## src/rtl/mips_pkg.sv

```systemverilog
// ============================================================================
//  Module      : mips_pkg
//  Description : Shared definitions for the boot-time instruction-memory
//                loader: state encoding, header length and byte/word widths.
//  Ports       : none (package)
//  Revision    : 1.0  initial release
// ============================================================================
`default_nettype none

package mips_pkg;

    localparam int BYTE_W  = 8;
    localparam int WORD_W  = 32;
    localparam int HDR_LEN = 2;                  // header bytes carrying N
    localparam int CNT_W   = HDR_LEN * BYTE_W;   // width of the word count N

    typedef enum logic [2:0] {
        ST_CNT_HI = 3'd0,
        ST_CNT_LO = 3'd1,
        ST_DATA   = 3'd2,
        ST_CHK    = 3'd3,
        ST_DONE   = 3'd4,
        ST_ERR    = 3'd5
    } loader_state_e;

endpackage

`default_nettype wire

```

## src/rtl/byte_packer.sv

```systemverilog
// ============================================================================
//  Module      : byte_packer
//  Description : 8->32 big-endian packer. The first byte of a group lands in
//                bits [31:24]. word_valid_o is a combinational strobe on the
//                4th accepted byte, with word_o holding the complete word.
//  Ports       : clk, rst          - clock, synchronous active-high reset
//                byte_valid_i      - byte accepted this cycle
//                byte_i            - byte value
//                word_o            - assembled word (valid with strobe)
//                word_valid_o      - 4th byte of a word accepted this cycle
//  Revision    : 1.0  initial release
// ============================================================================
`default_nettype none

module byte_packer
    import mips_pkg::*;
(
    input  logic              clk,
    input  logic              rst,
    input  logic              byte_valid_i,
    input  logic [BYTE_W-1:0] byte_i,
    output logic [WORD_W-1:0] word_o,
    output logic              word_valid_o
);

    // Only the three earlier bytes need storage; the 4th is taken straight
    // from the input so the word is available in the handshake cycle.
    logic [WORD_W-BYTE_W-1:0] shift_q;
    logic [1:0]               cnt_q;

    always_ff @(posedge clk) begin
        if (rst) begin
            shift_q <= '0;
            cnt_q   <= 2'd0;
        end else if (byte_valid_i) begin
            shift_q <= {shift_q[WORD_W-2*BYTE_W-1:0], byte_i};
            cnt_q   <= cnt_q + 2'd1;
        end
    end

    assign word_valid_o = byte_valid_i && (cnt_q == 2'd3);
    assign word_o       = {shift_q, byte_i};

endmodule

`default_nettype wire

```

## src/rtl/imem_loader.sv

```systemverilog
// ============================================================================
//  Module      : imem_loader
//  Description : Boot-time instruction-memory writer. Receives a byte stream
//                (16-bit big-endian word count N, then 4*N big-endian data
//                bytes), writes the words to addresses 0..N-1 and holds the
//                MIPS core in reset until the image is complete.
//                Optional feature macro IMEM_LOADER_CHECKSUM_EN: one trailing
//                byte, the XOR of all stream bytes must be 0x00.
//  Parameters  : ADDR_W - instruction-memory word-address width
//  Ports       : clk, rst                 - clock, sync active-high reset
//                in_valid/in_ready/in_data- byte-stream handshake
//                imem_we/imem_addr/imem_wdata - one-cycle write per word
//                cpu_rst                  - core reset, released with done
//                done, err                - sticky status until rst
//  Revision    : 1.0  initial release
// ============================================================================
`default_nettype none

module imem_loader
    import mips_pkg::*;
#(
    parameter int ADDR_W = 10
) (
    input  logic              clk,
    input  logic              rst,
    input  logic              in_valid,
    output logic              in_ready,
    input  logic [BYTE_W-1:0] in_data,
    output logic              imem_we,
    output logic [ADDR_W-1:0] imem_addr,
    output logic [WORD_W-1:0] imem_wdata,
    output logic              cpu_rst,
    output logic              done,
    output logic              err
);

    localparam int CMP_W = CNT_W + 1;
    // Capacity 2^ADDR_W expressed in the comparison width.
    localparam logic [CMP_W-1:0] CAP = {{CNT_W{1'b0}}, 1'b1} << ADDR_W;

    loader_state_e      state_q, state_d;
    logic [CNT_W-1:0]   n_q;
    logic [ADDR_W:0]    wcnt_q;          // one extra bit: N = 2^ADDR_W fits
    logic               we_q;
    logic [ADDR_W-1:0]  addr_q;
    logic [WORD_W-1:0]  wdata_q;
    logic               done_q;
    logic               err_q;

    logic               w_accept;
    logic [CNT_W-1:0]   w_n_full;
    logic               w_oversize;
    logic [ADDR_W:0]    w_wcnt_inc;
    logic               w_last;
    logic               w_word_valid;
    logic [WORD_W-1:0]  w_word;
    logic               w_done_set;

`ifdef IMEM_LOADER_CHECKSUM_EN
    logic [BYTE_W-1:0]  xor_q;
    logic               w_chk_ok;
    assign w_chk_ok = ((xor_q ^ in_data) == '0);
`endif

    assign w_accept   = in_valid && in_ready;
    assign w_n_full   = {n_q[CNT_W-1:BYTE_W], in_data};
    assign w_oversize = ({1'b0, w_n_full} > CAP);
    assign w_wcnt_inc = wcnt_q + 1'b1;
    assign w_last     = ({{(CMP_W-ADDR_W-1){1'b0}}, w_wcnt_inc} == {1'b0, n_q});

    byte_packer u_packer (
        .clk          (clk),
        .rst          (rst),
        .byte_valid_i (w_accept && (state_q == ST_DATA)),
        .byte_i       (in_data),
        .word_o       (w_word),
        .word_valid_o (w_word_valid)
    );

    always_comb begin
        state_d  = state_q;
        in_ready = 1'b0;
        case (state_q)
            ST_CNT_HI: begin
                in_ready = 1'b1;
                if (w_accept) state_d = ST_CNT_LO;
            end
            ST_CNT_LO: begin
                in_ready = 1'b1;
                if (w_accept) begin
                    if (w_n_full == '0)  state_d = ST_DONE;
                    else if (w_oversize) state_d = ST_ERR;
                    else                 state_d = ST_DATA;
                end
            end
            ST_DATA: begin
                in_ready = 1'b1;
                if (w_word_valid && w_last) begin
`ifdef IMEM_LOADER_CHECKSUM_EN
                    state_d = ST_CHK;
`else
                    state_d = ST_DONE;
`endif
                end
            end
`ifdef IMEM_LOADER_CHECKSUM_EN
            ST_CHK: begin
                in_ready = 1'b1;
                if (w_accept) state_d = w_chk_ok ? ST_DONE : ST_ERR;
            end
`endif
            ST_DONE: state_d = ST_DONE;
            ST_ERR:  state_d = ST_ERR;
            default: state_d = ST_CNT_HI;
        endcase
        if (rst) in_ready = 1'b0;
    end

    // Entering DONE from DATA coincides with the registered write of the
    // last word, so done is raised one cycle later (when already in DONE).
    // From CNT_LO (N = 0) or CHK it is raised immediately.
    assign w_done_set = ((state_d == ST_DONE) && (state_q != ST_DATA))
                      || (state_q == ST_DONE);

    always_ff @(posedge clk) begin
        if (rst) begin
            state_q <= ST_CNT_HI;
            n_q     <= '0;
            wcnt_q  <= '0;
            we_q    <= 1'b0;
            addr_q  <= '0;
            wdata_q <= '0;
            done_q  <= 1'b0;
            err_q   <= 1'b0;
        end else begin
            state_q <= state_d;
            we_q    <= w_word_valid;
            if (w_accept && (state_q == ST_CNT_HI)) n_q[CNT_W-1:BYTE_W] <= in_data;
            if (w_accept && (state_q == ST_CNT_LO)) n_q[BYTE_W-1:0]     <= in_data;
            if (w_word_valid) begin
                addr_q  <= wcnt_q[ADDR_W-1:0];
                wdata_q <= w_word;
                wcnt_q  <= w_wcnt_inc;
            end
            if (w_done_set)           done_q <= 1'b1;
            if (state_d == ST_ERR)    err_q  <= 1'b1;
        end
    end

`ifdef IMEM_LOADER_CHECKSUM_EN
    always_ff @(posedge clk) begin
        if (rst)           xor_q <= '0;
        else if (w_accept) xor_q <= xor_q ^ in_data;
    end
`endif

    assign imem_we    = we_q;
    assign imem_addr  = addr_q;
    assign imem_wdata = wdata_q;
    assign done       = done_q;
    assign err        = err_q;
    assign cpu_rst    = ~done_q;

endmodule

`default_nettype wire

```

## config.mk

```make
export PLATFORM = ihp-sg13g2
export DESIGN_NAME = imem_loader
export DESIGN_NICKNAME = d
export VERILOG_FILES = /design/src/rtl/mips_pkg.sv /design/src/rtl/byte_packer.sv /design/src/rtl/imem_loader.sv
export SDC_FILE = /design/constraint.sdc
export NUM_CORES = 1
export LEC_CHECK = 0
export BUFFER_PORTS_ARGS = -buffer_cell sg13g2_buf_4
export CORE_ASPECT_RATIO = 1.25
export CORE_UTILIZATION = 40
export CTS_CLUSTER_SIZE = 5
export DETAILED_ROUTE_END_ITERATION = 7
export PLACE_DENSITY_LB_ADDON = 0.3
export SYNTH_ARGS = -nofsm -noshare
export SYNTH_HDL_FRONTEND = slang
export SYNTH_SLANG_ARGS = --single-unit
```

## constraint.sdc

```tcl
create_clock -name clk -period 3.6 [get_ports clk]
set_input_delay 0.72 -clock clk [delete_from_list [all_inputs] [get_ports clk]]
set_output_delay 0.72 -clock clk [all_outputs]
set_load 0.01 [all_outputs]
```

==> Yosys cells after proc, flatten, opt, wreduce, memory -nomap -nowiden <==
Cells that the tools add are included.
{ "totals": {"mem_bits_rw": 0, "rom_bits": 0, "mem_count": 0, "out_inout_bits": 47, "register_bits": 101, "in_bits": 11, "latchBits": 0, "elab_cells": 43} }
{ "op_classes": {"n_bitwise": 1, "n_addsub": 2, "n_mux": 8, "reduce_logical": 11, "n_div": 0, "n_eq_ne": 9, "shifts": 0, "mul": 0, "n_lt_le_gt_ge": 1} }
{ "ops": {"columns": ["operator", "n"], "rows": [
  ["$eq A11 B16 Y1", 1],
  ["$gt A16 B11 Y1 const B", 1],
  ["$logic_not A16 Y1", 1],
  ["$mux W3", 5],
  ["$pmux W3 S5", 1],
  ["$eq A3 B3 Y1 const B", 4],
  ["$add A11 B1 Y11 const B", 1],
  ["$logic_and A1 B1 Y1", 7],
  ["$eq A3 B1 Y1 const B", 1],
  ["$eq A3 B2 Y1 const B", 1],
  ["$logic_not A3 Y1", 1],
  ["$ne A3 B2 Y1 const B", 1],
  ["$reduce_or A3 Y1", 1],
  ["$add A2 B1 Y2 const B", 1],
  ["$eq A2 B2 Y1 const B", 1],
  ["$mux W1", 2],
  ["$logic_or A1 B1 Y1", 1],
  ["$not A1 Y1", 1]
]} }

==> Logic depth before layout (Yosys ltp) <==
Gate-level depths: netlist (run 1).
{ "logic_depth": {"ltp_word": 13, "ltp_mapped": 9, "mapped_depth_nobuf": 6} }

==> By module <==
Synthesis (run 1) repeated with hierarchy kept, for this count alone.
{ "unflattened": {"cells_unflattened": 529, "area_unflattened_um2": 9144.6} }
{ "modules_own_cells": {"columns": ["module", "cells_each", "area_per_inst_um2", "n_inst", "seq_area_each_um2"], "rows": [
  ["imem_loader", 406, 6713.3, 1, 3674.2],
  ["byte_packer", 123, 2431.3, 1, 1273.7]
]} }

==> Worst setup path before layout (run 1) <==
Ideal clock, no wire load.
{ "synth_timing": {"path_type": "input -> register", "from": "input rst", "to": "register done_q, in the netlist done", "arrival_ns": 1.608, "path_slack_ns": 1.851, "setup_ns": 0.141, "path_buffers": 1, "stages": 7, "required_ns": 3.459, "cell_sequence": "nor2_2 > and4_1 > buf_2 > nand3_1 > nor4_1 > nand4_1 > a221oi_1"} }
{ "synth_via": {"elab_chain_cells": 10, "elab_cells_between_ends": 12, "cone_classes": "1 x eq/ne; 5 x mux; 6 x reduce/logical"} }
{ "synth_lines": {"columns": ["element", "line_no", "text"], "rows": [
  ["start: declaration", "imem_loader.sv:25", "input logic rst,"],
  ["$mux W1", "imem_loader.sv:116", "if (rst) in_ready = 1'b0;"],
  ["$logic_and A1 B1 Y1", "imem_loader.sv:65", "assign w_accept = in_valid && in_ready;"],
  ["$logic_and A1 B1 Y1", "imem_loader.sv:74", ".byte_valid_i (w_accept && (state_q == ST_DATA)),"],
  ["$logic_and A1 B1 Y1", "byte_packer.sv:41", "assign word_valid_o = byte_valid_i && (cnt_q == 2'd3);"],
  ["$logic_and A1 B1 Y1", "imem_loader.sv:98", "if (w_word_valid && w_last) begin"],
  ["$mux W3", "imem_loader.sv:98", null],
  ["$pmux W3 S5", "imem_loader.sv:83", "case (state_q)"],
  ["$eq A3 B3 Y1", "imem_loader.sv:122", "assign w_done_set = ((state_d == ST_DONE) && (state_q != ST_DATA))"],
  ["$logic_and A1 B1 Y1", "imem_loader.sv:122", null],
  ["$logic_or A1 B1 Y1", "imem_loader.sv:123", "|| (state_q == ST_DONE);"],
  ["end signal: assignment", "imem_loader.sv:133", "done_q <= 1'b0;"],
  ["end signal: assignment", "imem_loader.sv:145", "if (w_done_set) done_q <= 1'b1;"],
  ["end: declaration", "imem_loader.sv:47", "logic done_q;"]
]} }
Several ways; a longest one is shown, not always the timed one.
A chain may end at the register's enable or synchronous reset.

==> Worst setup path in the final report (run 1) <==
{ "layout_timing": {"from": "input rst", "to": "output in_ready"} }
{ "layout_via": {"elab_chain_cells": 1} }
{ "layout_lines": {"columns": ["element", "line_no", "text"], "rows": [
  ["$mux W1", "imem_loader.sv:116", null],
  ["end: declaration", "imem_loader.sv:27", "output logic in_ready,"]
]} }
No other way between the ends.

==> report_table.html, run 1 <==
<table>
<tr><th>Metric</th><th>Value</th></tr>
<tr><th colspan="2">Run status</th></tr>
<tr><td>Outcome</td><td>complete, but fails checks</td></tr>
<tr><td>Failing checks</td><td>max-fanout violations</td></tr>
<tr><th colspan="2">Synthesis</th></tr>
<tr><td>Fraction of post-synthesis cell area in the top cell type by area</td><td>55.7%</td></tr>
<tr><td>Most frequently used flop master after synthesis</td><td>dfrbpq_1</td></tr>
<tr><td>Most common library cells after synthesis</td><td>110 x nand2_1, 101 x dfrbpq_1, 70 x o21ai_1</td></tr>
<tr><td>Synthesized instance count</td><td>523</td></tr>
<tr><td>Cells taking the most area after synthesis</td><td>dfrbpq_1 56%, nand2_1 9.0%, o21ai_1 7.2%</td></tr>
<tr><td>Average instance area after synthesis</td><td>17.0 um^2</td></tr>
<tr><td>YS warnings</td><td>1</td></tr>
<tr><td>Number of library cell types mapped by synthesis</td><td>36</td></tr>
<tr><td>Number of flip-flops and latches in the synthesized netlist</td><td>101</td></tr>
<tr><td>Area leader, netlist</td><td>dfrbpq_1</td></tr>
<tr><td>Fraction of the yosys area taken by sequential cells</td><td>55.7%</td></tr>
<tr><td>Most instantiated library cell after synthesis</td><td>nand2_1</td></tr>
<tr><td>Synthesized cell area</td><td>8880 um^2</td></tr>
<tr><th colspan="2">CTS</th></tr>
<tr><td>Clock tree root driver cell</td><td>buf_8</td></tr>
<tr><td>Number of gates resized after CTS</td><td>0</td></tr>
<tr><td>Clock network latency to the later pin of the worst-skew pair</td><td>0.30 ns</td></tr>
<tr><td>Number of levels the H-tree was split into</td><td>4</td></tr>
<tr><td>Clock Sink Count</td><td>101</td></tr>
<tr><td>Number of buffers inserted by post-CTS setup repair</td><td>0</td></tr>
<tr><td>CTS buffer count</td><td>17</td></tr>
<tr><td>Clock transition at path regs</td><td>0.03 ns</td></tr>
<tr><td>CTS Hold Buffers Added</td><td>0</td></tr>
<tr><td>Clock tree from TritonCTS</td><td>done</td></tr>
<tr><td>Largest buffer count on any clock path</td><td>2</td></tr>
<tr><th colspan="2">Worst setup path</th></tr>
<tr><td>Endpoint kind of the worst setup timing path</td><td>primary output</td></tr>
<tr><td>Data arrival at the endpoint of the critical path</td><td>1.22 ns</td></tr>
<tr><td>Largest driver fanout on the critical path</td><td>8</td></tr>
<tr><td>Cells traversed along the worst timing path</td><td>buf_4 -&gt; nor2_2 -&gt; inv_1 -&gt; a21oi_1 -&gt; buf_4</td></tr>
<tr><td>Worst-path cell with the longest stage delay</td><td>nor2_2</td></tr>
<tr><td>Critical path start-end classification</td><td>input port to primary output</td></tr>
<tr><td>Largest stage delay on the critical path</td><td>0.13 ns</td></tr>
<tr><td>Number of cell instances on the worst register-to-register path</td><td>6</td></tr>
<tr><td>Setup crit end</td><td>in_ready</td></tr>
<tr><td>Worst setup path start</td><td>rst</td></tr>
<tr><td>Reg2reg start</td><td>wcnt_q[0]</td></tr>
<tr><td>Most frequent cell on the critical path</td><td>buf_4</td></tr>
<tr><td>Kind of launch point of the worst setup path</td><td>input port</td></tr>
<tr><td>Reg-to-reg endpoint</td><td>done</td></tr>
<tr><td>Required arrival time at the worst endpoint</td><td>2.88 ns</td></tr>
<tr><td>Setup slack of the worst register-to-register path</td><td>1.96 ns</td></tr>
<tr><th colspan="2">Global route</th></tr>
<tr><td>Total routing resource utilization after global routing</td><td>6.55%</td></tr>
<tr><td>Grt total ovfl</td><td>0</td></tr>
<tr><td>Initial antenna violation count</td><td>0</td></tr>
<tr><td>Global-route wire length before repair</td><td>25400 um</td></tr>
<tr><td>Largest net degree at the start of global routing</td><td>17</td></tr>
<tr><td>Vias in the first global route</td><td>3953</td></tr>
<tr><th colspan="2">Pwr</th></tr>
<tr><td>Static Leak</td><td>712 nW</td></tr>
<tr><td>Total power</td><td>2.61 mW</td></tr>
<tr><td>Total power per unit cell area</td><td>235 nW/um^2</td></tr>
<tr><td>Peak supply drop</td><td>2.38 mV</td></tr>
<tr><th colspan="2">Timing</th></tr>
<tr><td>Time the worst path needs with I/O delays and setup</td><td>1.94 ns</td></tr>
<tr><td>RSZ-0062 raised after global routing</td><td>no</td></tr>
<tr><td>Worst-case hold slack</td><td>0.283 ns</td></tr>
<tr><td>Measured slew at the worst slew-check pin</td><td>0.303 ns</td></tr>
<tr><td>Fin Clk Skew</td><td>0.0152 ns</td></tr>
<tr><td>Hold violation count in the final report</td><td>0</td></tr>
<tr><td>Max-fanout violation count</td><td>1</td></tr>
<tr><td>Total negative slack</td><td>0 ns</td></tr>
<tr><td>Final count of negative-setup-slack endpoints</td><td>0</td></tr>
<tr><td>Normalized max-slew margin</td><td>87.9%</td></tr>
<tr><td>Setup slack of the critical path after layout</td><td>1.66 ns</td></tr>
<tr><td>Highest Clock Rate</td><td>0.515 GHz</td></tr>
<tr><td>Final Max Tran Viols</td><td>0</td></tr>
<tr><td>Final worst-path cycle share</td><td>53.9%</td></tr>
<tr><th colspan="2">Floorplanning</th></tr>
<tr><td>Initial core utilization</td><td>41.1%</td></tr>
<tr><td>Ports placed on the boundary</td><td>58</td></tr>
<tr><td>Core Box Area</td><td>21600 um^2</td></tr>
<tr><td>Chip Width</td><td>168 um</td></tr>
<tr><td># rows</td><td>43</td></tr>
<tr><td>Overall die height</td><td>202 um</td></tr>
<tr><td>Die outline area</td><td>33900 um^2</td></tr>
<tr><td>N_taps</td><td>0</td></tr>
<tr><th colspan="2">Final layout</th></tr>
<tr><td>Antenna fix cells</td><td>0</td></tr>
<tr><td>Signed area change from the synthesized netlist to the final layout</td><td>25.1%</td></tr>
<tr><td>Fraction of layout instances using a drive strength above 1</td><td>11.3%</td></tr>
<tr><td>Final non-filler cell area</td><td>11100 um^2</td></tr>
<tr><td>Total Nets Final</td><td>711</td></tr>
<tr><td>Post-layout util</td><td>51.4%</td></tr>
<tr><td>Number of cells in the finished layout apart from fillers</td><td>709</td></tr>
<tr><th colspan="2">Routing</th></tr>
<tr><td>Antenna-violating nets left</td><td>0</td></tr>
<tr><td>Post-route DRC</td><td>0</td></tr>
<tr><td>Average vias per placed instance</td><td>5.32</td></tr>
<tr><td>Detailed-routing iteration count for the pre-antenna-repair pass</td><td>4</td></tr>
<tr><td>Starting DRC count in detailed routing</td><td>150</td></tr>
<tr><td>Routed length per instance</td><td>22.2 um</td></tr>
<tr><td>Routed wire length</td><td>15800 um</td></tr>
<tr><td>Total via count in the routed design</td><td>3771</td></tr>
<tr><th colspan="2">Place</th></tr>
<tr><td>Placement-stage cell area</td><td>10300 um^2</td></tr>
<tr><td>RePlAce Congestion</td><td>0.517</td></tr>
<tr><td>Count of input and output buffers</td><td>57</td></tr>
<tr><td>Post-Place Setup Slack</td><td>1.52 ns</td></tr>
<tr><td>Half-perimeter wire length after detailed placement</td><td>12200 um</td></tr>
<tr><td>Cell count after placement</td><td>681</td></tr>
<tr><th colspan="2">Hold path</th></tr>
<tr><td>Path category of the worst min-delay check</td><td>flip-flop to flip-flop</td></tr>
<tr><th colspan="2">Run</th></tr>
<tr><td>Max-cap violations</td><td>0</td></tr>
</table>
## cell type report
class,instances,area [um^2]
clock buffer,17,749
clock inverter,11,59.9
fill,1258,10500
inverter,6,32.7
multi-input combinational,372,3440
sequential,101,4950
tie,101,733
timing repair buffer,101,1150
## report_power, final
| group | total (mW) | internal [mW] | switching, mW |
|---|---|---|---|
| Clock | 1.00 | 0.674 | 0.325 |
| Combinational | 0.0758 | 0.0304 | 0.0454 |
| Sequential | 1.53 | 1.53 | 0.00523 |
## routing by layer
metal | wire (um) | global-route usage [%]
Metal5 | 0 | 0
Metal4 | 185 | 0
Metal3 | 7340 | 10.6
Metal2 | 8230 | 16.2
## cell families (layout without fill, tap and decap cells)
family                 count (synthesis)  in the layout  share of synthesized area, %
multiplexers                          12             12                          2.45
buffers and inverters                 49            135                          5.46
XOR/XNOR                              13             13                          2.13
other                                  1            101                        0.0818
AND/OR/NAND/NOR                      229            229                          21.9
AO/OA/AOI/OAI                        118            118                          12.3
flip-flops                           101            101                          55.7
## how the worst min path moves through the flow
| stage | depth (start not counted) | startpoint | to | slack, ns |
|---|---|---|---|---|
| 6_report | 2 | u_packer.shift_q[19] | imem_wdata[27] | 0.28 |
| 5_1_grt | 2 | u_packer.shift_q[21] | imem_wdata[29] | 0.30 |
| 4_1_cts | 2 | u_packer.shift_q[21] | imem_wdata[29] | 0.25 |
| 3_5_place_dp | 2 | u_packer.shift_q[19] | imem_wdata[27] | 0.28 |
| 3_3_place_gp | 2 | u_packer.shift_q[19] | imem_wdata[27] | 0.27 |
| 2_1_floorplan | 2 | u_packer.shift_q[16] | imem_wdata[24] | 0.26 |
## cells in the final DEF, fill, tap and decap left out, types with 12 or more instances in the layout
master,netlist,routed
a21oi_1,42,42
buf_1,32,44
buf_16,1,16
buf_4,2,57
dfrbpq_1,101,101
inv_1,6,17
mux2_1,12,12
nand2_1,110,110
nand2b_1,41,41
nor2_1,19,19
nor2b_1,13,13
o21ai_1,70,70
tiehi,1,101
## critical path, delay by kind of cell
family,cells,cell delay (ns)
and+or+nand+nor,1,0.13
AOI/OAI and AO/OA,1,0.11
buffers and inverters,3,0.26
## sequential cells by signal, indices dropped and copies added (netlist names)
name / flops
u_packer.shift_q: 24
done: 1
imem_wdata: 32
n_q: 16
err: 1
wcnt_q: 11
u_packer.cnt_q: 2
state_q: 3
imem_we: 1
imem_addr: 10
Note: power is estimated with default switching activity, not from simulation.
==> inputs of run 2 (changes only) <==
==> constraint.sdc (replaced) <==
create_clock -name clk -period 1.6 [get_ports clk]
set_input_delay 0.32 -clock clk [delete_from_list [all_inputs] [get_ports clk]]
set_output_delay 0.32 -clock clk [all_outputs]
set_load 0.01 [all_outputs]
==> report_table.html, run 2 (synthesis gave the netlist of run 1 again) <==
<table>
<tr><th>Metric</th><th>Value</th></tr>
<tr><th colspan="2">Run status</th></tr>
<tr><td>Outcome</td><td>complete, but fails checks (unchanged)</td></tr>
<tr><td>Failing checks</td><td>max-fanout violations (unchanged)</td></tr>
<tr><th colspan="2">Routing</th></tr>
<tr><td>Average vias per placed instance</td><td>5.42 (was 5.32)</td></tr>
<tr><td>Routed length per instance</td><td>21.8 um (was 22.2 um)</td></tr>
<tr><td>Detailed-routing iteration count for the pre-antenna-repair pass</td><td>6 (was 4)</td></tr>
<tr><td>Starting DRC count in detailed routing</td><td>151 (was 150)</td></tr>
<tr><td>Post-route DRC</td><td>0 (unchanged)</td></tr>
<tr><td>Total via count in the routed design</td><td>3895 (was 3771)</td></tr>
<tr><td>Routed wire length</td><td>15700 um (was 15800 um)</td></tr>
<tr><td>Antenna-violating nets left</td><td>0 (unchanged)</td></tr>
<tr><th colspan="2">Final layout</th></tr>
<tr><td>Total Nets Final</td><td>720 (was 711)</td></tr>
<tr><td>Signed area change from the synthesized netlist to the final layout</td><td>26.5% (was 25.1%)</td></tr>
<tr><td>Number of flip-flops under the largest register name</td><td>32 (unchanged)</td></tr>
<tr><td>Antenna fix cells</td><td>0 (unchanged)</td></tr>
<tr><td>Flip-flop and latch area</td><td>4950 um^2 (unchanged)</td></tr>
<tr><td>Final non-filler cell area</td><td>11200 um^2 (was 11100 um^2)</td></tr>
<tr><td>Post-layout util</td><td>52.0% (was 51.4%)</td></tr>
<tr><td>Fraction of layout instances using a drive strength above 1</td><td>12.3% (was 11.3%)</td></tr>
<tr><td>Most frequent standard cell in the layout excluding fill and tap cells</td><td>nand2_1 (unchanged)</td></tr>
<tr><td>Most used cells in the layout excluding fill and tap cells</td><td>110 x nand2_1, 101 x dfrbpq_1, 101 x tiehi (unchanged)</td></tr>
<tr><td>Fillers</td><td>1222 (was 1258)</td></tr>
<tr><td>Combined area of the multi-input logic cells</td><td>3440 um^2 (unchanged)</td></tr>
<tr><th colspan="2">Global route</th></tr>
<tr><td>Largest net degree at the start of global routing</td><td>17 (unchanged)</td></tr>
<tr><td>Total routing resource utilization after global routing</td><td>6.47% (was 6.55%)</td></tr>
<tr><td>Initial antenna violation count</td><td>0 (unchanged)</td></tr>
<tr><td>Global-route wire length before repair</td><td>25100 um (was 25400 um)</td></tr>
<tr><td>Grt total ovfl</td><td>0 (unchanged)</td></tr>
<tr><td>Vias in the first global route</td><td>4036 (was 3953)</td></tr>
<tr><th colspan="2">Timing</th></tr>
<tr><td>Final worst-path cycle share</td><td>91.1%</td></tr>
<tr><td>Final count of negative-setup-slack endpoints</td><td>0 (unchanged)</td></tr>
<tr><td>Final Max Tran Viols</td><td>0 (unchanged)</td></tr>
<tr><td>RSZ-0062 raised after global routing</td><td>no (unchanged)</td></tr>
<tr><td>Total negative slack</td><td>0 ns (unchanged)</td></tr>
<tr><td>Setup slack of the critical path after layout</td><td>0.142 ns (was 1.66 ns)</td></tr>
<tr><td>Hold violation count in the final report</td><td>0 (unchanged)</td></tr>
<tr><td>Normalized max-slew margin</td><td>87.7% (was 87.9%)</td></tr>
<tr><td>Highest Clock Rate</td><td>0.686 GHz</td></tr>
<tr><td>Measured slew at the worst slew-check pin</td><td>0.309 ns (was 0.303 ns)</td></tr>
<tr><td>Fin Clk Skew</td><td>0.0212 ns (was 0.0152 ns)</td></tr>
<tr><td>Max-fanout violation count</td><td>1 (unchanged)</td></tr>
<tr><td>Time the worst path needs with I/O delays and setup</td><td>1.46 ns</td></tr>
<tr><th colspan="2">Hold path</th></tr>
<tr><td>Startpoint of the worst hold path</td><td>in_data[1] (was u_packer.shift_q[19])</td></tr>
<tr><td>Path category of the worst min-delay check</td><td>input port to flip-flop (was flip-flop to flip-flop)</td></tr>
<tr><td>Hold Crit Endpoint</td><td>u_packer.shift_q[1] (was imem_wdata[27])</td></tr>
<tr><td>Hold Path Depth</td><td>3 (was 2)</td></tr>
<tr><th colspan="2">Worst setup path</th></tr>
<tr><td>Reg-to-reg endpoint</td><td>err (was done)</td></tr>
<tr><td>Largest driver fanout on the critical path</td><td>7 (was 8)</td></tr>
<tr><td>Number of cell instances on the worst register-to-register path</td><td>7 (was 6)</td></tr>
<tr><td>Reg2reg start</td><td>wcnt_q[4] (was wcnt_q[0])</td></tr>
<tr><td>Setup slack of the worst register-to-register path</td><td>0.14 ns (was 1.96 ns)</td></tr>
<tr><td>Critical path start-end classification</td><td>flip-flop to flip-flop (was input port to primary output)</td></tr>
<tr><td>Kind of launch point of the worst setup path</td><td>flip-flop (was input port)</td></tr>
<tr><td>Largest stage delay on the critical path</td><td>0.26 ns (was 0.13 ns)</td></tr>
<tr><td>Combined buffer and inverter count along the critical path</td><td>1 (was 3)</td></tr>
<tr><td>Most frequent cell on the critical path</td><td>and4_1 (was buf_4)</td></tr>
<tr><td>Data arrival at the endpoint of the critical path</td><td>1.62 ns (was 1.22 ns)</td></tr>
<tr><td>Worst-path cell with the longest stage delay</td><td>dfrbpq_1 (was nor2_2)</td></tr>
<tr><td>Kind of cell adding the most delay to the critical path</td><td>simple AND/OR/NAND/NOR gates (was buffers and inverters)</td></tr>
<tr><td>Required arrival time at the worst endpoint</td><td>1.76 ns (was 2.88 ns)</td></tr>
<tr><td>Endpoint kind of the worst setup timing path</td><td>flip-flop (was primary output)</td></tr>
<tr><td>Cells traversed along the worst timing path</td><td>and4_1 -&gt; and4_1 -&gt; mux2_1 -&gt; a22oi_1 -&gt; nand4_1 -&gt; buf_4 -&gt; a221oi_1 (was buf_4 -&gt; nor2_2 -&gt; inv_1 -&gt; a21oi_1 -&gt; buf_4)</td></tr>
<tr><th colspan="2">Place</th></tr>
<tr><td>Half-perimeter wire length after detailed placement</td><td>12100 um (was 12200 um)</td></tr>
<tr><td>Post-Place Setup Slack</td><td>0.0591 ns (was 1.52 ns)</td></tr>
<tr><td>Count of input and output buffers</td><td>57 (unchanged)</td></tr>
<tr><td>RePlAce Congestion</td><td>0.522 (was 0.517)</td></tr>
<tr><td>Placement-stage cell area</td><td>10400 um^2 (was 10300 um^2)</td></tr>
<tr><th colspan="2">CTS</th></tr>
<tr><td>Clock Sink Count</td><td>101 (unchanged)</td></tr>
<tr><td>Clock tree from TritonCTS</td><td>done (unchanged)</td></tr>
<tr><td>Clock tree root driver cell</td><td>buf_8 (unchanged)</td></tr>
<tr><td>CTS buffer count</td><td>17 (unchanged)</td></tr>
<tr><td>CTS Hold Buffers Added</td><td>0 (unchanged)</td></tr>
<tr><td>Clock transition at path regs</td><td>0.03 ns (about the same)</td></tr>
<tr><td>Clock network latency to the later pin of the worst-skew pair</td><td>0.31 ns (was 0.30 ns)</td></tr>
<tr><td>Number of levels the H-tree was split into</td><td>4 (unchanged)</td></tr>
<tr><td>Largest buffer count on any clock path</td><td>2 (unchanged)</td></tr>
<tr><th colspan="2">Pwr</th></tr>
<tr><td>Sequential Power Share</td><td>58.6% (was 58.8%)</td></tr>
<tr><td>Combinational group share of total power</td><td>2.9% (about the same)</td></tr>
<tr><td>Static Leak</td><td>713 nW (was 712 nW)</td></tr>
<tr><td>Sw Share</td><td>14.7% (was 14.4%)</td></tr>
<tr><td>Total power per unit cell area</td><td>525 nW/um^2 (was 235 nW/um^2)</td></tr>
<tr><td>Peak supply drop</td><td>10.4 mV (was 2.38 mV)</td></tr>
<tr><td>Internal power summed over all cells</td><td>5.03 mW (was 2.23 mW)</td></tr>
<tr><td>Total power</td><td>5.90 mW (was 2.61 mW)</td></tr>
<tr><td>Switch Pwr</td><td>869 uW (was 376 uW)</td></tr>
<tr><td>Part of the power in the clock network</td><td>38.6% (was 38.3%)</td></tr>
<tr><th colspan="2">Floorplanning</th></tr>
<tr><td>Chip Width</td><td>168 um (unchanged)</td></tr>
<tr><td>N_taps</td><td>0 (unchanged)</td></tr>
<tr><td># rows</td><td>43 (unchanged)</td></tr>
<tr><td>Die outline area</td><td>33900 um^2 (unchanged)</td></tr>
<tr><td>Core Box Area</td><td>21600 um^2 (unchanged)</td></tr>
<tr><td>Initial core utilization</td><td>41.1% (unchanged)</td></tr>
<tr><td>Overall die height</td><td>202 um (unchanged)</td></tr>
<tr><td>Ports placed on the boundary</td><td>58 (unchanged)</td></tr>
<tr><th colspan="2">Run</th></tr>
<tr><td>Max-cap violations</td><td>0 (unchanged)</td></tr>
</table>
## run 2: power by group through the flow
stage               Sequential (mW)  Clock, mW  Combinational, mW
finish                         3.45       2.27              0.170
global placement               3.48          0              0.163
global route                   3.45       2.40              0.190
floorplan                      3.48          0              0.113
CTS                            3.45       2.31              0.167
detailed placement             3.48          0              0.166
## run 2: final cells by class
type	instances	share of cell area, %
clock buffers	17	6.67
repair buffers	110	11.3
tie cells	101	6.53
multi-input cells	372	30.6
inverters	6	0.291
flip-flops and latches	101	44.1
clock inverters	11	0.533
## run 2: how the worst max path moves through the flow
stage / cells past startpoint / from / to
5_1_grt: 7 / wcnt_q[4] / done
3_5_place_dp: 8 / rst / imem_wdata[6]
3_3_place_gp: 8 / rst / imem_wdata[7]
2_1_floorplan: 8 / wcnt_q[6] / done
6_report: 7 / wcnt_q[4] / err
4_1_cts: 6 / wcnt_q[4] / err
## run 2: stage by stage
stage | instances | hold WS, ns
finish | 718 | 0.213
floorplan | 623 | 0.262
CTS | 717 | 0.197
detailed placement | 689 | 0.277
global route | 718 | 0.173
global placement | 689 | 0.277
## run 2: layer usage
layer	wire (um)	track usage, %
Metal5	0	0
Metal4	457	0.123
Metal3	7220	10.5
Metal2	7980	15.9
## run 2: repair_timing
action,CTS,global route
endpoints found under the hold margin,0,0
setup endpoints to repair,0,6
gates resized for setup,0,1
setup buffers,0,1
## run 2: worst register-to-register path, delay by kind of cell (launching register included)
family                 cells  stage delay (ns)
AND/OR/NAND/NOR            3             0.56
buffers and inverters      1             0.11
multiplexers               1             0.18
AO/OA/AOI/OAI              2             0.22
flip-flops                 1             0.26
==> inputs of run 3 (changes only) <==
--- a/config.mk
+++ b/config.mk
@@ -7,9 +7,10 @@
 export LEC_CHECK = 0
 export BUFFER_PORTS_ARGS = -buffer_cell sg13g2_buf_4
 export CORE_ASPECT_RATIO = 1.25
-export CORE_UTILIZATION = 40
+export CORE_UTILIZATION = 50
 export CTS_CLUSTER_SIZE = 5
 export DETAILED_ROUTE_END_ITERATION = 7
+export GPL_TIMING_DRIVEN = 0
 export PLACE_DENSITY_LB_ADDON = 0.3
 export SYNTH_ARGS = -nofsm -noshare
 export SYNTH_HDL_FRONTEND = slang
==> report_table.html, run 3 (synthesis gave the netlist of run 1 again) <==
<table>
<tr><th>Metric</th><th>Value</th></tr>
<tr><th colspan="2">Routing</th></tr>
<tr><td>Detailed-routing iteration count for the pre-antenna-repair pass</td><td>4 (was 6)</td></tr>
<tr><td>Routed length per instance</td><td>23.0 um (was 21.8 um)</td></tr>
<tr><td>Post-route DRC</td><td>0 (unchanged)</td></tr>
<tr><td>Metal3 Wirelength</td><td>7340 um (was 7220 um)</td></tr>
<tr><td>Total via count in the routed design</td><td>4133 (was 3895)</td></tr>
<tr><td>Antenna-violating nets left</td><td>0 (unchanged)</td></tr>
<tr><td>Top routing layer in use</td><td>Metal4 (unchanged)</td></tr>
<tr><td>Average vias per placed instance</td><td>5.52 (was 5.42)</td></tr>
<tr><td>Routed Metal4 length</td><td>671 um (was 457 um)</td></tr>
<tr><td>Wire length on Metal2</td><td>9190 um (was 7980 um)</td></tr>
<tr><td>Routed wire length</td><td>17200 um (was 15700 um)</td></tr>
<tr><td>Starting DRC count in detailed routing</td><td>274 (was 151)</td></tr>
<tr><th colspan="2">Worst setup path</th></tr>
<tr><td>Combined buffer and inverter count along the critical path</td><td>6 (was 1)</td></tr>
<tr><td>Cells traversed along the worst timing path</td><td>buf_16 -&gt; and3_2 -&gt; buf_8 -&gt; buf_8 -&gt; and3_1 -&gt; buf_8 -&gt; or3_2 -&gt; nand4_1 -&gt; nand4_1 -&gt; buf_2 -&gt; buf_1 -&gt; and2_1 (was and4_1 -&gt; and4_1 -&gt; mux2_1 -&gt; a22oi_1 -&gt; nand4_1 -&gt; buf_4 -&gt; a221oi_1)</td></tr>
<tr><td>Worst-path cell with the longest stage delay</td><td>dfrbpq_2 (was dfrbpq_1)</td></tr>
<tr><td>Kind of launch point of the worst setup path</td><td>flip-flop (unchanged)</td></tr>
<tr><td>Endpoint kind of the worst setup timing path</td><td>flip-flop (unchanged)</td></tr>
<tr><td>Largest stage delay on the critical path</td><td>0.20 ns (was 0.26 ns)</td></tr>
<tr><td>Kind of cell adding the most delay to the critical path</td><td>simple AND/OR/NAND/NOR gates (unchanged)</td></tr>
<tr><td>Largest driver fanout on the critical path</td><td>8 (was 7)</td></tr>
<tr><td>Required arrival time at the worst endpoint</td><td>1.78 ns (was 1.76 ns)</td></tr>
<tr><td>Data arrival at the endpoint of the critical path</td><td>1.66 ns (was 1.62 ns)</td></tr>
<tr><td>Most frequent cell on the critical path</td><td>buf_8 (was and4_1)</td></tr>
<tr><td>Critical path start-end classification</td><td>flip-flop to flip-flop (unchanged)</td></tr>
<tr><th colspan="2">Floorplanning</th></tr>
<tr><td>Chip Width</td><td>154 um (was 168 um)</td></tr>
<tr><td>Die outline area</td><td>28400 um^2 (was 33900 um^2)</td></tr>
<tr><td>Ports placed on the boundary</td><td>58 (unchanged)</td></tr>
<tr><td>Core Box Area</td><td>17500 um^2 (was 21600 um^2)</td></tr>
<tr><td>Overall die height</td><td>184 um (was 202 um)</td></tr>
<tr><td>Initial core utilization</td><td>50.8% (was 41.1%)</td></tr>
<tr><td>N_taps</td><td>0 (unchanged)</td></tr>
<tr><td># rows</td><td>39 (was 43)</td></tr>
<tr><th colspan="2">Run status</th></tr>
<tr><td>Failing checks</td><td>max-fanout violations (unchanged)</td></tr>
<tr><td>Outcome</td><td>complete, but fails checks (unchanged)</td></tr>
<tr><th colspan="2">Final layout</th></tr>
<tr><td>Number of flip-flops under the largest register name</td><td>32 (unchanged)</td></tr>
<tr><td>Final non-filler cell area</td><td>11600 um^2 (was 11200 um^2)</td></tr>
<tr><td>Antenna fix cells</td><td>0 (unchanged)</td></tr>
<tr><td>Most frequent standard cell in the layout excluding fill and tap cells</td><td>nand2_1 (unchanged)</td></tr>
<tr><td>Fraction of layout instances using a drive strength above 1</td><td>13.6% (was 12.3%)</td></tr>
<tr><td>Total Nets Final</td><td>751 (was 720)</td></tr>
<tr><td>Fillers</td><td>842 (was 1222)</td></tr>
<tr><td>Post-layout util</td><td>66.4% (was 52.0%)</td></tr>
<tr><td>Signed area change from the synthesized netlist to the final layout</td><td>30.7% (was 26.5%)</td></tr>
<tr><td>Most used cells in the layout excluding fill and tap cells</td><td>110 x nand2_1, 101 x tiehi, 99 x dfrbpq_1 (was 110 x nand2_1, 101 x dfrbpq_1, 101 x tiehi)</td></tr>
<tr><th colspan="2">Pwr</th></tr>
<tr><td>Part of the power in the clock network</td><td>38.4% (was 38.6%)</td></tr>
<tr><td>Peak supply drop</td><td>10.1 mV (was 10.4 mV)</td></tr>
<tr><td>Static Leak</td><td>446 nW (was 713 nW)</td></tr>
<tr><td>Sequential Power Share</td><td>58.5% (was 58.6%)</td></tr>
<tr><td>Sw Share</td><td>14.7% (about the same)</td></tr>
<tr><td>Total power per unit cell area</td><td>508 nW/um^2 (was 525 nW/um^2)</td></tr>
<tr><td>Combinational group share of total power</td><td>3.1% (was 2.9%)</td></tr>
<tr><td>Switch Pwr</td><td>866 uW (was 869 uW)</td></tr>
<tr><td>Internal power summed over all cells</td><td>5.03 mW (about the same)</td></tr>
<tr><th colspan="2">Timing</th></tr>
<tr><td>Final worst-path cycle share</td><td>92.6% (was 91.1%)</td></tr>
<tr><td>Total negative slack</td><td>0 ns (unchanged)</td></tr>
<tr><td>Measured slew at the worst slew-check pin</td><td>0.336 ns (was 0.309 ns)</td></tr>
<tr><td>Final count of negative-setup-slack endpoints</td><td>0 (unchanged)</td></tr>
<tr><td>Normalized max-slew margin</td><td>86.6% (was 87.7%)</td></tr>
<tr><td>Fin Clk Skew</td><td>0.00556 ns (was 0.0212 ns)</td></tr>
<tr><td>Final Max Tran Viols</td><td>0 (unchanged)</td></tr>
<tr><td>Max-fanout violation count</td><td>1 (unchanged)</td></tr>
<tr><td>Time the worst path needs with I/O delays and setup</td><td>1.48 ns (was 1.46 ns)</td></tr>
<tr><td>Highest Clock Rate</td><td>0.675 GHz (was 0.686 GHz)</td></tr>
<tr><td>Hold violation count in the final report</td><td>0 (unchanged)</td></tr>
<tr><td>Setup slack of the critical path after layout</td><td>0.119 ns (was 0.142 ns)</td></tr>
<tr><th colspan="2">CTS</th></tr>
<tr><td>CTS buffer count</td><td>17 (unchanged)</td></tr>
<tr><td>CTS Hold Buffers Added</td><td>0 (unchanged)</td></tr>
<tr><td>Clock tree from TritonCTS</td><td>done (unchanged)</td></tr>
<tr><td>Largest buffer count on any clock path</td><td>2 (unchanged)</td></tr>
<tr><td>Clock network latency to the later pin of the worst-skew pair</td><td>0.30 ns (was 0.31 ns)</td></tr>
<tr><td>Number of levels the H-tree was split into</td><td>4 (unchanged)</td></tr>
<tr><td>Clock transition at path regs</td><td>0.03 ns (about the same)</td></tr>
<tr><td>Clock Sink Count</td><td>101 (unchanged)</td></tr>
<tr><td>Clock tree root driver cell</td><td>buf_8 (unchanged)</td></tr>
<tr><th colspan="2">Place</th></tr>
<tr><td>Count of input and output buffers</td><td>57 (unchanged)</td></tr>
<tr><td>Placement-stage cell area</td><td>10700 um^2 (was 10400 um^2)</td></tr>
<tr><td>Post-Place Setup Slack</td><td>-0.335 ns (was 0.0591 ns)</td></tr>
<tr><td>RePlAce Congestion</td><td>0.500 (was 0.522)</td></tr>
<tr><td>Half-perimeter wire length after detailed placement</td><td>13400 um (was 12100 um)</td></tr>
<tr><th colspan="2">Global route</th></tr>
<tr><td>Initial antenna violation count</td><td>0 (unchanged)</td></tr>
<tr><td>Vias in the first global route</td><td>4244 (was 4036)</td></tr>
<tr><td>Total routing resource utilization after global routing</td><td>8.52% (was 6.47%)</td></tr>
<tr><td>Largest net degree at the start of global routing</td><td>17 (unchanged)</td></tr>
<tr><td>Grt total ovfl</td><td>0 (unchanged)</td></tr>
<tr><td>Global-route wire length before repair</td><td>27600 um (was 25100 um)</td></tr>
<tr><th colspan="2">Hold path</th></tr>
<tr><td>Path category of the worst min-delay check</td><td>input port to flip-flop (unchanged)</td></tr>
<tr><th colspan="2">Run</th></tr>
<tr><td>Max-cap violations</td><td>0 (unchanged)</td></tr>
</table>
run 3: power groups by stage:
stage	Sequential [mW]	Clock [mW]	Combinational, mW
CTS	3.45	2.29	0.177
finish	3.45	2.26	0.182
detailed placement	3.48	0	0.175
global route	3.45	2.39	0.204
global placement	3.48	0	0.162
floorplan	3.48	0	0.113
run 3: per-layer routing:
layer	vias up	track usage, %
Metal1	2171	-
Metal2	1854	22.4
Metal3	108	12.7
Metal4	0	0.113
Metal5	-	0
run 3: worst paths after layout:
check,slack [ns],endpoint,depth (start not counted),from
setup / recovery,0.12,state_q[1],12,wcnt_q[1]
hold / removal,0.22,imem_wdata[0],3,in_data[0]
setup reg to reg,0.12,state_q[1],12,wcnt_q[1]
hold reg to reg,0.28,imem_wdata[27],2,u_packer.shift_q[19]
run 3: worst reg2reg max path, stage delays in order, from the launching register on:
cell and delay [ns]:
dfrbpq_2 0.20, buf_16 0.08, and3_2 0.15, buf_8 0.08
buf_8 0.07, and3_1 0.13, buf_8 0.08, or3_2 0.08
nand4_1 0.16, nand4_1 0.07, buf_2 0.09, buf_1 0.08
and2_1 0.08
run 3: final cells by class:
class / count / area (um^2) / area share [%]
Buffer: 42 / 461 / 3.97
Sequential cell: 101 / 4950 / 42.7
Tie cell: 101 / 733 / 6.32
Timing Repair Buffer: 99 / 1170 / 10.1
Clock buffer: 17 / 749 / 6.46
Inverter: 6 / 32.7 / 0.282
Clock inverter: 11 / 59.9 / 0.516
Multi-Input combinational cell: 372 / 3440 / 29.6
run 3: through the flow:
stage / cells / hold slack, ns / power (mW)
2_1_floorplan: 623 / 0.262 / 3.59
5_1_grt: 749 / 0.181 / 6.04
3_5_place_dp: 713 / 0.279 / 3.66
3_3_place_gp: 680 / 0.270 / 3.64
4_1_cts: 744 / 0.197 / 5.92
6_report: 749 / 0.215 / 5.90
run 3: what timing repair did:
item / in CTS / in global routing
gates resized for setup: 5 / 10
setup buffers: 4 / 5
endpoints found under the setup margin: 42 / 34
pin swaps: 3 / 8
endpoints found under the hold margin: 0 / 0
